<file path="src/rtl/i2s_master_tx.sv">
// i2s_master_tx: I2S bus master and stereo transmitter.
// Derives bit_clk / lr_clk from clk, serializes one coherent left/right frame
// per 2*SLOT_W bit periods, and accepts frames through a one-entry holding
// register. An empty holding register at frame start sends a zero frame and
// pulses underrun.
// Optional build macro I2S_TX_UNDERRUN_CNT_EN adds an 8-bit saturating
// underrun_cnt output.
module i2s_master_tx #(
    parameter int SAMPLE_W = 24,
    parameter int SLOT_W   = 32,
    parameter int CLK_DIV  = 4
) (
    input  logic                clk,
    input  logic                rst_n,
    input  logic                in_valid,
    output logic                in_ready,
    input  logic [SAMPLE_W-1:0] in_left,
    input  logic [SAMPLE_W-1:0] in_right,
    output logic                bit_clk,
    output logic                lr_clk,
    output logic                sd,
    output logic                underrun
`ifdef I2S_TX_UNDERRUN_CNT_EN
    ,
    output logic [7:0]          underrun_cnt
`endif
);

    localparam int FRAME_W = 2 * SLOT_W;
    localparam int PW      = $clog2(FRAME_W);
    localparam int CW      = $clog2(CLK_DIV);
    localparam logic [CW-1:0] DIV_LAST = CW'(CLK_DIV - 1);
    localparam logic [PW-1:0] P_LAST   = PW'(FRAME_W - 1);

    logic [CW-1:0]       div_q, div_d;
    logic                bit_clk_q, bit_clk_d;
    logic [PW-1:0]       p_q, p_d;
    logic                lr_q, lr_d;
    logic                sd_q, sd_d;
    logic                ur_q, ur_d;
    logic                ready_q, ready_d;
    logic                hold_full_q, hold_full_d;
    logic [SAMPLE_W-1:0] hold_left_q, hold_left_d;
    logic [SAMPLE_W-1:0] hold_right_q, hold_right_d;
    logic [SAMPLE_W-1:0] left_sh_q, left_sh_d;
    logic [SAMPLE_W-1:0] right_sh_q, right_sh_d;
`ifdef I2S_TX_UNDERRUN_CNT_EN
    logic [7:0]          cnt_q, cnt_d;
`endif

    logic                div_wrap, fall, frame_start, xfer, right_slot;
    logic [PW-1:0]       p_nxt;
    logic [31:0]         pos;
    logic [SAMPLE_W-1:0] load_left, load_right;

    // Divider, position counter, serializer and handshake next-state logic.
    always_comb begin
        // NOTE: every variable gets a default before any branch so no path
        // leaves one unassigned, which would otherwise infer a latch.
        div_d        = div_q;
        bit_clk_d    = bit_clk_q;
        p_d          = p_q;
        lr_d         = lr_q;
        sd_d         = sd_q;
        ur_d         = 1'b0;
        left_sh_d    = left_sh_q;
        right_sh_d   = right_sh_q;
        hold_left_d  = hold_left_q;
        hold_right_d = hold_right_q;

        div_wrap    = (div_q == DIV_LAST);
        fall        = div_wrap && bit_clk_q;
        frame_start = fall && (p_q == '0);
        p_nxt       = (p_q == P_LAST) ? '0 : p_q + PW'(1);
        pos         = 32'(p_nxt);
        load_left   = hold_full_q ? hold_left_q  : '0;
        load_right  = hold_full_q ? hold_right_q : '0;
        // Right bits occupy SLOT_W+1.. ; with a full-width sample the LSB
        // wraps into position 0 of the following frame.
        right_slot  = ((pos >= 32'(SLOT_W + 1)) && (pos <= 32'(SLOT_W + SAMPLE_W)))
                    || ((SAMPLE_W == SLOT_W) && (pos == 32'd0));

        div_d = div_wrap ? '0 : div_q + CW'(1);
        if (div_wrap) begin
            bit_clk_d = ~bit_clk_q;
        end

        if (fall) begin
            p_d  = p_nxt;
            lr_d = (pos >= 32'(SLOT_W - 1)) && (pos <= 32'(2 * SLOT_W - 2));
            sd_d = 1'b0;
            if (frame_start) begin
                // Both channels load together so a frame is never torn.
                sd_d       = load_left[SAMPLE_W-1];
                left_sh_d  = load_left << 1;
                right_sh_d = load_right;
                ur_d       = !hold_full_q;
            end else if ((pos >= 32'd2) && (pos <= 32'(SAMPLE_W))) begin
                sd_d      = left_sh_q[SAMPLE_W-1];
                left_sh_d = left_sh_q << 1;
            end else if (right_slot) begin
                sd_d       = right_sh_q[SAMPLE_W-1];
                right_sh_d = right_sh_q << 1;
            end
        end

        // No bypass: a frame accepted on a frame-start cycle waits a frame.
        xfer        = in_valid && ready_q;
        hold_full_d = xfer ? 1'b1 : (frame_start ? 1'b0 : hold_full_q);
        ready_d     = !hold_full_d;
        if (xfer) begin
            hold_left_d  = in_left;
            hold_right_d = in_right;
        end

`ifdef I2S_TX_UNDERRUN_CNT_EN
        cnt_d = (ur_d && (cnt_q != 8'hFF)) ? cnt_q + 8'd1 : cnt_q;
`endif
    end

    // Control and serializer state; reset aborts any frame in flight.
    always_ff @(posedge clk or negedge rst_n) begin
        if (!rst_n) begin
            div_q       <= '0;
            bit_clk_q   <= 1'b0;
            p_q         <= P_LAST;
            lr_q        <= 1'b0;
            sd_q        <= 1'b0;
            ur_q        <= 1'b0;
            ready_q     <= 1'b1;
            hold_full_q <= 1'b0;
            left_sh_q   <= '0;
            right_sh_q  <= '0;
`ifdef I2S_TX_UNDERRUN_CNT_EN
            cnt_q       <= '0;
`endif
        end else begin
            // NOTE: non-blocking assignments so every flop samples the
            // pre-edge values, independent of statement order.
            div_q       <= div_d;
            bit_clk_q   <= bit_clk_d;
            p_q         <= p_d;
            lr_q        <= lr_d;
            sd_q        <= sd_d;
            ur_q        <= ur_d;
            ready_q     <= ready_d;
            hold_full_q <= hold_full_d;
            left_sh_q   <= left_sh_d;
            right_sh_q  <= right_sh_d;
`ifdef I2S_TX_UNDERRUN_CNT_EN
            cnt_q       <= cnt_d;
`endif
        end
    end

    // Holding-register payload; its contents only matter while hold_full_q is set.
    always_ff @(posedge clk) begin
        // NOTE: payload storage has no reset; hold_full_q qualifies it, and
        // leaving it out of reset keeps it off the reset tree.
        hold_left_q  <= hold_left_d;
        hold_right_q <= hold_right_d;
    end

    assign bit_clk  = bit_clk_q;
    assign lr_clk   = lr_q;
    assign sd       = sd_q;
    assign underrun = ur_q;
    assign in_ready = ready_q;
`ifdef I2S_TX_UNDERRUN_CNT_EN
    assign underrun_cnt = cnt_q;
`endif

endmodule

</file>
<file path="config.mk">
export PLATFORM = ihp-sg13g2
export DESIGN_NAME = i2s_master_tx
export DESIGN_NICKNAME = d
export VERILOG_FILES = /design/src/rtl/i2s_master_tx.sv
export SDC_FILE = /design/constraint.sdc
export NUM_CORES = 1
export LEC_CHECK = 0
export BUFFER_PORTS_ARGS = -buffer_cell sg13g2_buf_4
export CORE_ASPECT_RATIO = 0.6
export CORE_MARGIN = 25
export CORE_UTILIZATION = 32
export CTS_CLUSTER_SIZE = 4
export DETAILED_ROUTE_END_ITERATION = 8
export PLACE_DENSITY = 0.55
export SYNTH_ARGS = -nofsm -noshare
export SYNTH_HDL_FRONTEND = slang
export SYNTH_SLANG_ARGS = --single-unit
</file>
<file path="constraint.sdc">
create_clock -name clk -period 1.43 [get_ports clk]
set_input_delay 0.286 -clock clk [delete_from_list [all_inputs] [get_ports clk]]
set_output_delay 0.286 -clock clk [all_outputs]
set_load 0.005 [all_outputs]
</file>
* Word level (Yosys, flattened, before mapping) *
Index checks and enable logic that the tools add are counted.

word-level totals
  bits of input ports = 51
  flip-flop bits (word level) = 110

cells by class
  $lt $le $gt $ge = 6
  bitwise gates (word level) = 1
  add/subtract/negate cells = 2
  reductions and logical operators = 13
  equal/unequal tests = 3
  muxes and demuxes = 16

operators by type and width
  operator             number
  $mux 24              7
  $le 6x6->1 const B   2
  $mux 1               7
  $add 6x1->6 const B  1
  $eq 6x6->1 const B   1
  $ge 6x2->1 const B   1
  $ge 6x5->1 const B   1
  $ge 6x6->1 const B   1
  $le 6x5->1 const B   1
  $logic_and 1x1->1    6
  $logic_not 6->1      1
  $mux 6               1
  $reduce_bool 2->1    2
  $reduce_and 3->1     1
  $add 2x1->2 const B  1
  $eq 2x2->1 const B   1
  $logic_not 1->1      2
  $mux 2               1
  $ne 2x2->1 const B   1
  $reduce_and 2->1     1
  $not 1->1            1

* Longest topological paths before layout *
Gate-level depths: netlist of the first run.

  depth after elaboration = 7
  gate-level depth with buffers = 6
  gate-level depth less buffers = 4

* Least setup slack after synthesis of the first run *
OpenSTA, ideal clock, no wires.

  path type = flip-flop to flip-flop
  start point = register p_q[3]
  end point = register right_sh_q[10]
  period minus slack after synthesis = 1,153 ps
  path slack = 277 ps
  data required time = 1,307 ps
  arrival time = 1,030 ps
  library setup time = 123 ps
  cell stages (with the launch flop) = 7
  path through = dfrbpq_1 -> and4_2 -> and4_1 -> buf_8 -> buf_16 -> mux2_1 -> mux2_2

between the ends
  longest elaborated chain between the ends = 6

RTL lines
  what                                                       line    source
  start, declared                                            37      logic [PW-1:0] p_q, p_d;
  start signal, assigned                                     142     p_q <= p_d;
  $add 6x1->6 or $eq 6x6->1 (tied branches)                  74      p_nxt = (p_q == P_LAST) ? '0 : p_q + PW'(1);
  $mux 6                                                     74
  $ge 6x2->1 (tied with other cells)                         98      end else if ((pos >= 32'd2) && (pos <= 32'(SAMPLE_W))) begin
  $logic_and 1x1->1 (on tied branches)                       98, 80
  $ne 2x2->1 (no line) or $reduce_bool 2->1 (tied branches)  -
  $reduce_and 3->1 (no line)                                 -
  end signal, assigned                                       149     right_sh_q <= right_sh_d;
  end, declared                                              46      logic [SAMPLE_W-1:0] right_sh_q, right_sh_d;

Parallel ways exist; a longest one is shown, timed or not.
A chain may end at the register's enable or synchronous reset.

* Worst setup path after layout of the first run *
  start point = register p_q[3]
  end point = register left_sh_q[19]

between the ends
  longest elaborated chain between the ends = 6

RTL lines
  what                                       line  source
  $add 6x1->6 or $eq 6x6->1 (tied branches)  74
  $mux 6                                     74
  $ge 6x2->1 or $le 6x5->1 (tied branches)   98
  $logic_and 1x1->1                          98
  $reduce_bool 2->1 (no line)                -
  $reduce_and 2->1 (no line)                 -
  end signal, assigned                       148   left_sh_q <= left_sh_d;
  end, declared                              45    logic [SAMPLE_W-1:0] left_sh_q, left_sh_d;

Parallel ways exist; a longest one is shown, timed or not.

==> results of run 1 <==
==> area by class of cell <==
| type | count | share of cell area |
|---|---|---|
| clock inverter | 3 | 0.001472 |
| sequential | 109 | 0.4814 |
| tie | 48 | 0.03141 |
| clock buffer | 17 | 0.06756 |
| multi-input combinational | 228 | 0.3057 |
| timing repair buffer | 97 | 0.1109 |
| inverter | 3 | 0.001472 |
==> state kept, by name, summed over array words and instances (netlist names), 2 cells and up <==
| signal | count |
|---|---|
| hold_right_q | 24 |
| p_q | 6 |
| div_q | 2 |
| right_sh_q | 24 |
| hold_left_q | 24 |
| left_sh_q | 23 |
==> stage by stage <==
step | util | power [W] | hold slack [ns]
floorplan | - | 0.005583 | 0.2602
global placement | 0.3674 | 0.005852 | 0.2739
detailed placement | 0.3674 | 0.005866 | 0.2875
CTS | 0.3947 | 0.008427 | 0.1554
global route | 0.3952 | 0.008674 | 0.1476
finish | 0.3952 | 0.008344 | 0.1788
==> power groups by stage <==
stage	clock network, W	registers, W	logic, W
5_1_grt	0.00271	0.00510	0.000861
3_5_place_dp	0	0.00509	0.000776
2_1_floorplan	0	0.00499	0.000593
3_3_place_gp	0	0.00509	0.000766
6_report	0.00254	0.00503	0.000772
4_1_cts	0.00259	0.00506	0.000781
==> cells in the mapped netlist <==
cell,count,area share
inv_1,3,0.0018
or2_2,1,0.0012
buf_1,11,0.0087
o21ai_1,4,0.0039
buf_8,8,0.021
mux2_2,4,0.0087
buf_16,3,0.015
nor4_2,1,0.0024
nand3_1,7,0.0069
nand2_1,7,0.0055
nor3_1,2,0.0020
nor2b_1,4,0.0039
xnor2_1,3,0.0047
tiehi,1,0.00079
a21oi_2,1,0.0016
buf_2,4,0.0039
xor2_1,5,0.0079
and4_2,1,0.0018
and2_1,45,0.044
and3_1,1,0.0014
a21oi_1,1,0.00099
nand2b_1,4,0.0039
and4_1,1,0.0016
mux2_1,134,0.26
nor2_1,2,0.0016
dfrbpq_1,109,0.58
==> worst min path at each step <==
stage,startpoint,endpoint,slack [ns],cells after the start
finish,in_left[6],hold_left_q[6],0.18,2
global route,in_left[4],hold_left_q[4],0.15,2
CTS,in_left[6],hold_left_q[6],0.16,2
detailed placement,left_sh_q[1],left_sh_q[1],0.29,2
global placement,left_sh_q[1],left_sh_q[1],0.27,2
floorplan,left_sh_q[1],left_sh_q[1],0.26,2
==> cells by family after synthesis <==
kind of cell / synth area share
AO/OA/AOI/OAI: 0.006511
XOR/XNOR: 0.01263
buffers and inverters: 0.04972
flip-flops: 0.5807
multiplexers: 0.2731
other: 0.0007893
AND/OR/NAND/NOR: 0.07656
==> timing repair <==
item                                    CTS  global route
endpoints found under the setup margin    0             8
setup buffers                             0             0
gates resized for setup                   0             3
==> layer usage <==
metal / GRT usage / wire [um]
Metal2: 0.08930 / 7136
Metal3: 0.06996 / 6608
Metal4: 0 / 5
Metal5: 0 / 0
==> results.py, run 1 <==
metrics = {
    "setup_path": {
        "critPathLaunchType": "flip-flop",
        "crit_slowest_cell": "dfrbpq_1",
        "ff2ff_setup_slack_ns": 0.08,
        "crit_chain": "and4_2 > and4_1 > buf_8 > buf_2 > mux2_1 > mux2_1",
        "crit_start": "p_q[3]",
        "endpoint_kind": "flip-flop",
        "crit_path_frequent_cell": "mux2_1",
        "slowest_delay_ns": 0.23,
        "critPathKind": "reg2reg",
        "path_buf_inv": 2,
        "endpoint": "left_sh_q[19]",
        "reg2reg_depth": 6,
        "rr_endpoint": "left_sh_q[19]",
        "cp_top_family": "simple AND/OR/NAND/NOR gates",
        "worst-path-stages": 6,
        "crit_fanout": 8,
        "required_ns": 1.61,
        "r2r_start": "p_q[3]",
        "crit_arrival_ns": 1.53,
    },
    "routing": {
        "vias": 2772,
        "drc": 0,
        "dr.pass1.iters": 3,
        "via_per_inst": 5.489,
        "wl_um": 13750,
        "avgRoutedWirePerCell_um": 27.23,
        "drt-initial-drc-count": 80,
        "ant_nets": 0,
    },
    "sta": {
        "fin_crit_sh": 0.9472,
        "finalSetupViolCount": 0,
        "hold_viol": 0,
        "rsz0062_at_grt": "no",
        "fmax_ghz": 0.7383,
        "worst_pin_slew_ns": 0.2893,
        "fanout_violations": 1,
        "fin_tns_setup_ns": 0,
        "maxSlewHeadroom": 0.8846,
        "fin_skew_ns": 0.004571,
        "drv_slew": 0,
        "setup_ws_ns": 0.07552,
        "period_needed_ns": 1.354,
    },
    "outcome": {
        "violations": "fanout limit",
        "status": "finished with violations",
    },
    "power": {
        "p_seq_frac": 0.603,
        "p_comb_frac": 0.092,
        "p_sw_w": 0.001279,
        "power.leakage_nw": 1146,
        "vdd_ir_drop_max_mv": 5.743,
        "pwr-share-clk": 0.304,
        "power-per-cell-area_nw_per_um2": 752.3,
        "p_int_w": 0.007064,
        "swShare": 0.1533,
    },
    "layout": {
        "multi_input_area_um2": 3391,
        "syn_to_final_growth_pct": 20.62,
        "drive_gt1_frac": 0.2000,
        "fin_area_um2": 11090,
        "final_cell_mix": "mux2_1, dfrbpq_1, buf_4, tiehi, and2_1",
        "fill_cells": 1666,
        "finalNetCount": 555,
        "regArea_um2": 5340,
        "layout_commonest_cell": "mux2_1",
        "diodes": 0,
        "finalNonFillerCells": 505,
    },
    "global_route": {
        "grt_max_degree": 17,
        "track_usage": 0.03937,
        "grt_pass1_vias": 3311,
        "grt_pass1_wl_um": 21980,
        "grt_overflow": 0,
        "antenna_found_initial": 0,
    },
    "placement": {
        "routabilityCongestion": 0.4775,
        "port_buffers": 55,
        "place_area_um2": 10310,
        "dp_hpwl_um": 10750,
        "dp_slack_ns": 0.07936,
        "dp_cells": 485,
    },
    "worst_hold_path": {
        "min_path_type": "in2reg",
    },
    "floorplan": {
        "die_width_um": 268.8,
        "nWellTaps": 0,
        "core_um2": 28070,
        "dieArea_um2": 48740,
        "ios": 56,
        "start_util": 0.3276,
        "rows": 34,
        "die_y_um": 181.3,
    },
    "cts": {
        "cts_htree_levels": 4,
        "clockBufferDepth": 2,
        "cts-root-buf": "buf_8",
        "tritoncts": "built",
        "cts_buffers": 17,
        "ctsHoldBuffers": 0,
        "cts.sinks": 109,
        "clock_latency_ns": 0.30,
        "clk_pin_slew_ns": 0.03,
    },
    "logic_synthesis": {
        "postSynthCellCount": 367,
        "seq_area_frac_synth": 0.5807,
        "yosys_register_bits": 109,
        "synth_cell_types": 26,
        "avgSynthCellArea_um2": 25.06,
        "yosysWarnings": 1,
        "syn_area_um2": 9195,
    },
    "flow_run": {
        "maxCapViolations": 0,
    },
}
(Power assumes the default switching activity.)
==> inputs of run 2 (changes only) <==
GPL_TIMING_DRIVEN = 0   (was not set)
==> run 2 against run 1 <==
Effect of this change:
- the run still ends with fanout limit unresolved
- combinational power rose by 1%
- sequential power hardly changed
- sequential cell count unchanged
- critical path type unchanged
- register-to-register slack hardly changed
- critical endpoint is now right_sh_q[13]
- maximum frequency is 0.44% lower
- utilization increased by 1.0 points
- count of clock-buffer cells in the layout did not move
- highest routed layer unchanged
==> results.py, run 2 (same netlist as run 1, synthesis figures left out) <==
metrics = {
    "sta": {
        "maxSlewHeadroom": 0.8757,
        "fin_skew_ns": 0.003203,
        "fmax_ghz": 0.7350,
        "fin_crit_sh": 0.9514,
        "finalSetupViolCount": 0,
        "hold_viol": 0,
        "setup_ws_ns": 0.06949,
        "worst_pin_slew_ns": 0.3117,
        "drv_slew": 0,
        "fanout_violations": 1,
        "period_needed_ns": 1.361,
        "rsz0062_at_grt": "no",
        "fin_tns_setup_ns": 0,
    },
    "cts": {
        "cts.sinks": 109,
        "cts_buffers": 17,
        "clock_latency_ns": 0.30,
        "cts-root-buf": "buf_8",
        "tritoncts": "built",
        "clk_pin_slew_ns": 0.03,
        "clockBufferDepth": 2,
        "cts_htree_levels": 4,
        "ctsHoldBuffers": 0,
    },
    "placement": {
        "routabilityCongestion": 0.4740,
        "dp_slack_ns": -0.3090,
        "place_area_um2": 10550,
        "dp_hpwl_um": 11970,
        "port_buffers": 55,
    },
    "power": {
        "swShare": 0.1537,
        "power-per-cell-area_nw_per_um2": 733.5,
        "p_comb_frac": 0.094,
        "vdd_ir_drop_max_mv": 12.68,
        "power.leakage_nw": 1130,
        "p_seq_frac": 0.602,
        "p_int_w": 0.007065,
        "total_power_w": 0.008349,
        "p_sw_w": 0.001283,
        "pwr-share-clk": 0.304,
    },
    "setup_path": {
        "rr_endpoint": "right_sh_q[13]",
        "r2r_start": "p_q[3]",
        "critPathLaunchType": "flip-flop",
        "crit_arrival_ns": 1.54,
        "endpoint_kind": "flip-flop",
        "crit_fanout": 8,
        "ff2ff_setup_slack_ns": 0.07,
        "required_ns": 1.61,
        "endpoint": "right_sh_q[13]",
        "critPathKind": "reg2reg",
        "crit_start": "p_q[3]",
        "reg2reg_depth": 7,
    },
    "routing": {
        "via_per_inst": 5.577,
        "dr.pass1.iters": 4,
        "avgRoutedWirePerCell_um": 28.93,
        "wl_um": 15050,
        "drt-initial-drc-count": 108,
        "drc": 0,
        "ant_nets": 0,
        "vias": 2900,
    },
    "layout": {
        "drive_gt1_frac": 0.2019,
        "layout_commonest_cell": "mux2_1",
        "syn_to_final_growth_pct": 23.78,
        "fin_area_um2": 11380,
        "finalNetCount": 570,
        "final_cell_mix": "mux2_1, dfrbpq_1, buf_4, tiehi, and2_1",
        "reg_top3": "hold_left_q x24, hold_right_q x24, right_sh_q x24",
        "diodes": 0,
        "regArea_um2": 5340,
        "fill_cells": 1673,
        "multi_input_area_um2": 3391,
        "finish.utilization": 0.4055,
    },
    "floorplan": {
        "die_width_um": 268.8,
        "dieArea_um2": 48740,
        "die_y_um": 181.3,
        "core_um2": 28070,
        "start_util": 0.3276,
        "nWellTaps": 0,
        "rows": 34,
        "ios": 56,
    },
    "global_route": {
        "track_usage": 0.04322,
        "grt_pass1_wl_um": 23880,
        "grt_pass1_vias": 3443,
        "grt_overflow": 0,
        "grt_max_degree": 17,
        "antenna_found_initial": 0,
    },
    "outcome": {
        "violations": "fanout limit",
        "status": "finished with violations",
    },
    "worst_hold_path": {
        "min_path_type": "in2reg",
    },
    "flow_run": {
        "maxCapViolations": 0,
    },
}
[run 2: area by class of cell]
type | instances | share of cell area
multi-input combinational | 228 | 0.2979
inverter | 3 | 0.001435
tie | 48 | 0.03061
buffer | 26 | 0.03874
sequential | 109 | 0.4692
clock buffer | 17 | 0.06584
timing repair buffer | 86 | 0.09485
clock inverter | 3 | 0.001435
[run 2: how the worst min path moves through the flow]
stage | from | end | slack [ns] | cells after the start
detailed placement | div_q[1] | div_q[1] | 0.29 | 1
floorplan | left_sh_q[1] | left_sh_q[1] | 0.26 | 2
CTS | in_right[14] | hold_right_q[14] | 0.16 | 2
global placement | left_sh_q[1] | left_sh_q[1] | 0.27 | 2
finish | in_right[18] | hold_right_q[18] | 0.18 | 2
global route | in_left[16] | hold_left_q[16] | 0.15 | 2
[run 2: routing by layer]
layer	routed length [um]	part of all wire	track usage
Metal2	7783	0.52	0.09916
Metal3	7203	0.48	0.07592
Metal4	58	0.0039	0
Metal5	0	0	0
[run 2: repair_timing]
action	CTS	global route
setup buffers	1	0
setup endpoints to repair	49	48
pin swaps	0	1
gates resized for setup	8	9
[run 2: critical path: stages (launching register included)]
cell      delay [ns]
dfrbpq_1        0.22
and4_2          0.22
and4_1          0.19
buf_8           0.11
buf_16          0.08
buf_4           0.12
mux2_1          0.17
mux2_2          0.13
[run 2: power by group through the flow]
stage          clock (W)  sequential, W  combinational [W]
3_3_place_gp           0        0.00507           0.000754
3_5_place_dp           0        0.00508           0.000788
2_1_floorplan          0        0.00499           0.000593
4_1_cts          0.00259        0.00504           0.000794
5_1_grt          0.00270        0.00509           0.000876
6_report         0.00254        0.00503           0.000782
[run 2: through the flow]
step / hold WS (ns) / instances
6_report: 0.1798 / 520
2_1_floorplan: 0.2602 / 414
5_1_grt: 0.1526 / 520
3_3_place_gp: 0.2737 / 469
4_1_cts: 0.1575 / 520
3_5_place_dp: 0.2883 / 499
==> inputs of run 3 (changes only) <==
ABC_AREA = 1   (was not set)
MAX_ROUTING_LAYER = Metal4   (was not set)
PLACE_DENSITY = 0.56   (was 0.55)
==> run 3 against run 2 <==
Effect of this change:
- the run still ends with fanout limit unresolved
- utilization rose by 1.3 points
- clock power hardly changed
- clock skew about the same
- synthesized area is 4.7% lower
- register-to-register slack improved by 0.06 ns
- via count up 21%
- setup slack improved by 0.064 ns
- routed wire length is 10% higher
- combinational power decreased by 43%
- sequential cell count did not move
- first-iteration DRC count up 18%
- critical path depth is 3 higher
==> results.py, run 3 <==
metrics = {
    "outcome": {
        "status": "finished with violations",
        "violations": "fanout limit",
    },
    "placement": {
        "dp_hpwl_um": 12940,
        "dp_slack_ns": -0.1733,
        "port_buffers": 55,
        "routabilityCongestion": 0.5913,
        "dp_cells": 609,
    },
    "logic_synthesis": {
        "synth_most_common_cell": "nand2_1",
        "yosys-top-cells-area": "dfrbpq_1, nand2_1, mux2_1",
        "synth_cell_types": 21,
        "syn_area_um2": 8764,
        "yosysWarnings": 1,
        "yosysTopAreaCellShare": 0.6093,
        "synth_ff_type": "dfrbpq_1",
        "avgSynthCellArea_um2": 18.65,
        "synth_area_leader_cell": "dfrbpq_1",
        "yosys_register_bits": 109,
        "postSynthCellCount": 470,
        "yosys-top-cells-count": "nand2_1, dfrbpq_1, mux2_1",
        "seq_area_frac_synth": 0.6093,
    },
    "sta": {
        "drv_slew": 0,
        "fin_crit_sh": 0.9067,
        "worst_pin_slew_ns": 0.3162,
        "fin_skew_ns": 0.002965,
        "setup_ws_ns": 0.1334,
        "fmax_ghz": 0.7713,
        "hold_viol": 0,
        "fin_tns_setup_ns": 0,
        "period_needed_ns": 1.297,
        "fanout_violations": 1,
        "maxSlewHeadroom": 0.8739,
        "finalSetupViolCount": 0,
    },
    "routing": {
        "ant_nets": 0,
        "drt-initial-drc-count": 127,
        "vias": 3518,
        "dr.pass1.iters": 4,
        "avgRoutedWirePerCell_um": 25.69,
        "wl_metal3_um": 8121,
        "drc": 0,
        "wl_metal2_um": 8402,
        "route.metal4.wl_um": 44,
        "wl_um": 16570,
        "via_per_inst": 5.454,
    },
    "global_route": {
        "grt_pass1_vias": 3926,
        "grt_overflow": 0,
        "grt_max_degree": 17,
        "grt_pass1_wl_um": 25850,
        "track_usage": 0.06710,
        "antenna_found_initial": 0,
    },
    "cts": {
        "cts-root-buf": "buf_8",
        "clockBufferDepth": 2,
        "cts.sinks": 109,
        "clk_pin_slew_ns": 0.03,
        "cts_buffers": 17,
        "cts_htree_levels": 4,
        "clock_latency_ns": 0.29,
        "tritoncts": "built",
        "ctsHoldBuffers": 0,
    },
    "layout": {
        "finish.utilization": 0.4180,
        "layout_commonest_cell": "nand2_1",
        "syn_to_final_growth_pct": 26.81,
        "drive_gt1_frac": 0.1674,
        "diodes": 0,
        "finalNonFillerCells": 645,
        "reg_top3": "hold_left_q x24, hold_right_q x24, right_sh_q x24",
        "finalNetCount": 695,
        "final_cell_mix": "nand2_1, dfrbpq_1, buf_4, buf_1",
    },
    "setup_path": {
        "endpoint": "left_sh_q[12]",
        "ff2ff_setup_slack_ns": 0.13,
        "crit_arrival_ns": 1.47,
        "r2r_start": "p_q[4]",
        "slowest_delay_ns": 0.21,
        "endpoint_kind": "flip-flop",
        "crit_start": "p_q[4]",
        "cp_top_family": "buffers and inverters",
        "reg2reg_depth": 10,
        "critPathLaunchType": "flip-flop",
        "worst-path-stages": 10,
        "rr_endpoint": "left_sh_q[12]",
        "critPathKind": "reg2reg",
        "crit_fanout": 8,
        "crit_slowest_cell": "dfrbpq_2",
        "crit_chain": "nand3_1 > nor2_1 > buf_4 > nand2_2 > buf_2 > buf_4 > buf_1 > buf_2 > a21oi_1 > a21oi_1",
        "required_ns": 1.60,
        "path_buf_inv": 5,
    },
    "floorplan": {
        "core_um2": 26580,
        "die_width_um": 263.6,
        "dieArea_um2": 46980,
        "die_y_um": 178.2,
        "ios": 56,
        "nWellTaps": 0,
        "rows": 33,
        "start_util": 0.3296,
    },
    "power": {
        "power.leakage_nw": 1032,
        "power-per-cell-area_nw_per_um2": 711.3,
        "vdd_ir_drop_max_mv": 29.53,
        "total_power_w": 0.007905,
    },
    "flow_run": {
        "maxCapViolations": 0,
    },
    "worst_hold_path": {
        "min_path_type": "in2reg",
    },
}
## run 3: cell count changes after synthesis, moves of 4 or more
cell / change
nor2_1: +26
nand3_1: -5
nand2b_1: -4
nand2_1: +141
and2_1: -45
buf_2: +4
a21oi_1: +43
mux2_2: -4
mux2_1: -86
nand4_1: +24
inv_1: +9
buf_8: -8
buf_1: +9
## run 3: metal layers
metal / track usage / share of wire / up-vias
Metal1: - / - / 1943
Metal5: - / 0 / -
Metal3: 0.08818 / 0.49 / 15
Metal2: 0.1069 / 0.51 / 1560
Metal4: 0 / 0.0027 / 0
## run 3: cell type report
class / instances / area [um^2]
sequential: 109 / 5343
clock inverter: 3 / 16.33
fill: 1637 / 15470
timing repair buffer: 108 / 1227
clock buffer: 17 / 749.3
tie: 48 / 348.4
multi-input combinational: 318 / 3124
inverter: 14 / 79.83
buffer: 28 / 225.0
## run 3: through the flow
stage                     hold WS (ns)  area [um^2]
final                           0.1813        11110
after global routing            0.1520        11110
after floorplan                 0.2580         9105
after CTS                       0.1557        10990
after detailed placement        0.2719        10170
after global placement          0.2698         9903
## run 3: how the worst min path moves through the flow
stage | from | endpoint | slack, ns | depth (start not counted)
after floorplan | div_q[1] | div_q[1] | 0.26 | 1
after global placement | div_q[1] | div_q[1] | 0.27 | 1
after detailed placement | div_q[1] | div_q[1] | 0.27 | 1
after CTS | in_right[3] | hold_right_q[3] | 0.16 | 2
after global routing | in_right[19] | hold_right_q[19] | 0.15 | 2
final | in_left[6] | hold_left_q[6] | 0.18 | 2
## run 3: repair_timing
item,CTS,global route
setup endpoints to repair,41,45
pin swaps,2,6
setup buffers,4,12
gates resized for setup,7,15
## run 3: power breakdown
group	switching [W]	total, W	internal [W]
logic	0.000133	0.000444	0.000311
clock network	0.000860	0.00254	0.00168
registers	0.000181	0.00492	0.00474
total	0.00117	0.00791	0.00673
## run 3: cell families after synthesis
kind of cell | Yosys count | share of synthesized area
other | 1 | 0.0008282
xor gates and xnor gates | 7 | 0.01159
muxes | 48 | 0.09938
buffers and inverters | 42 | 0.03395
AOI/OAI and AO/OA | 49 | 0.05072
and+or+nand+nor | 214 | 0.1942
DFF | 109 | 0.6093
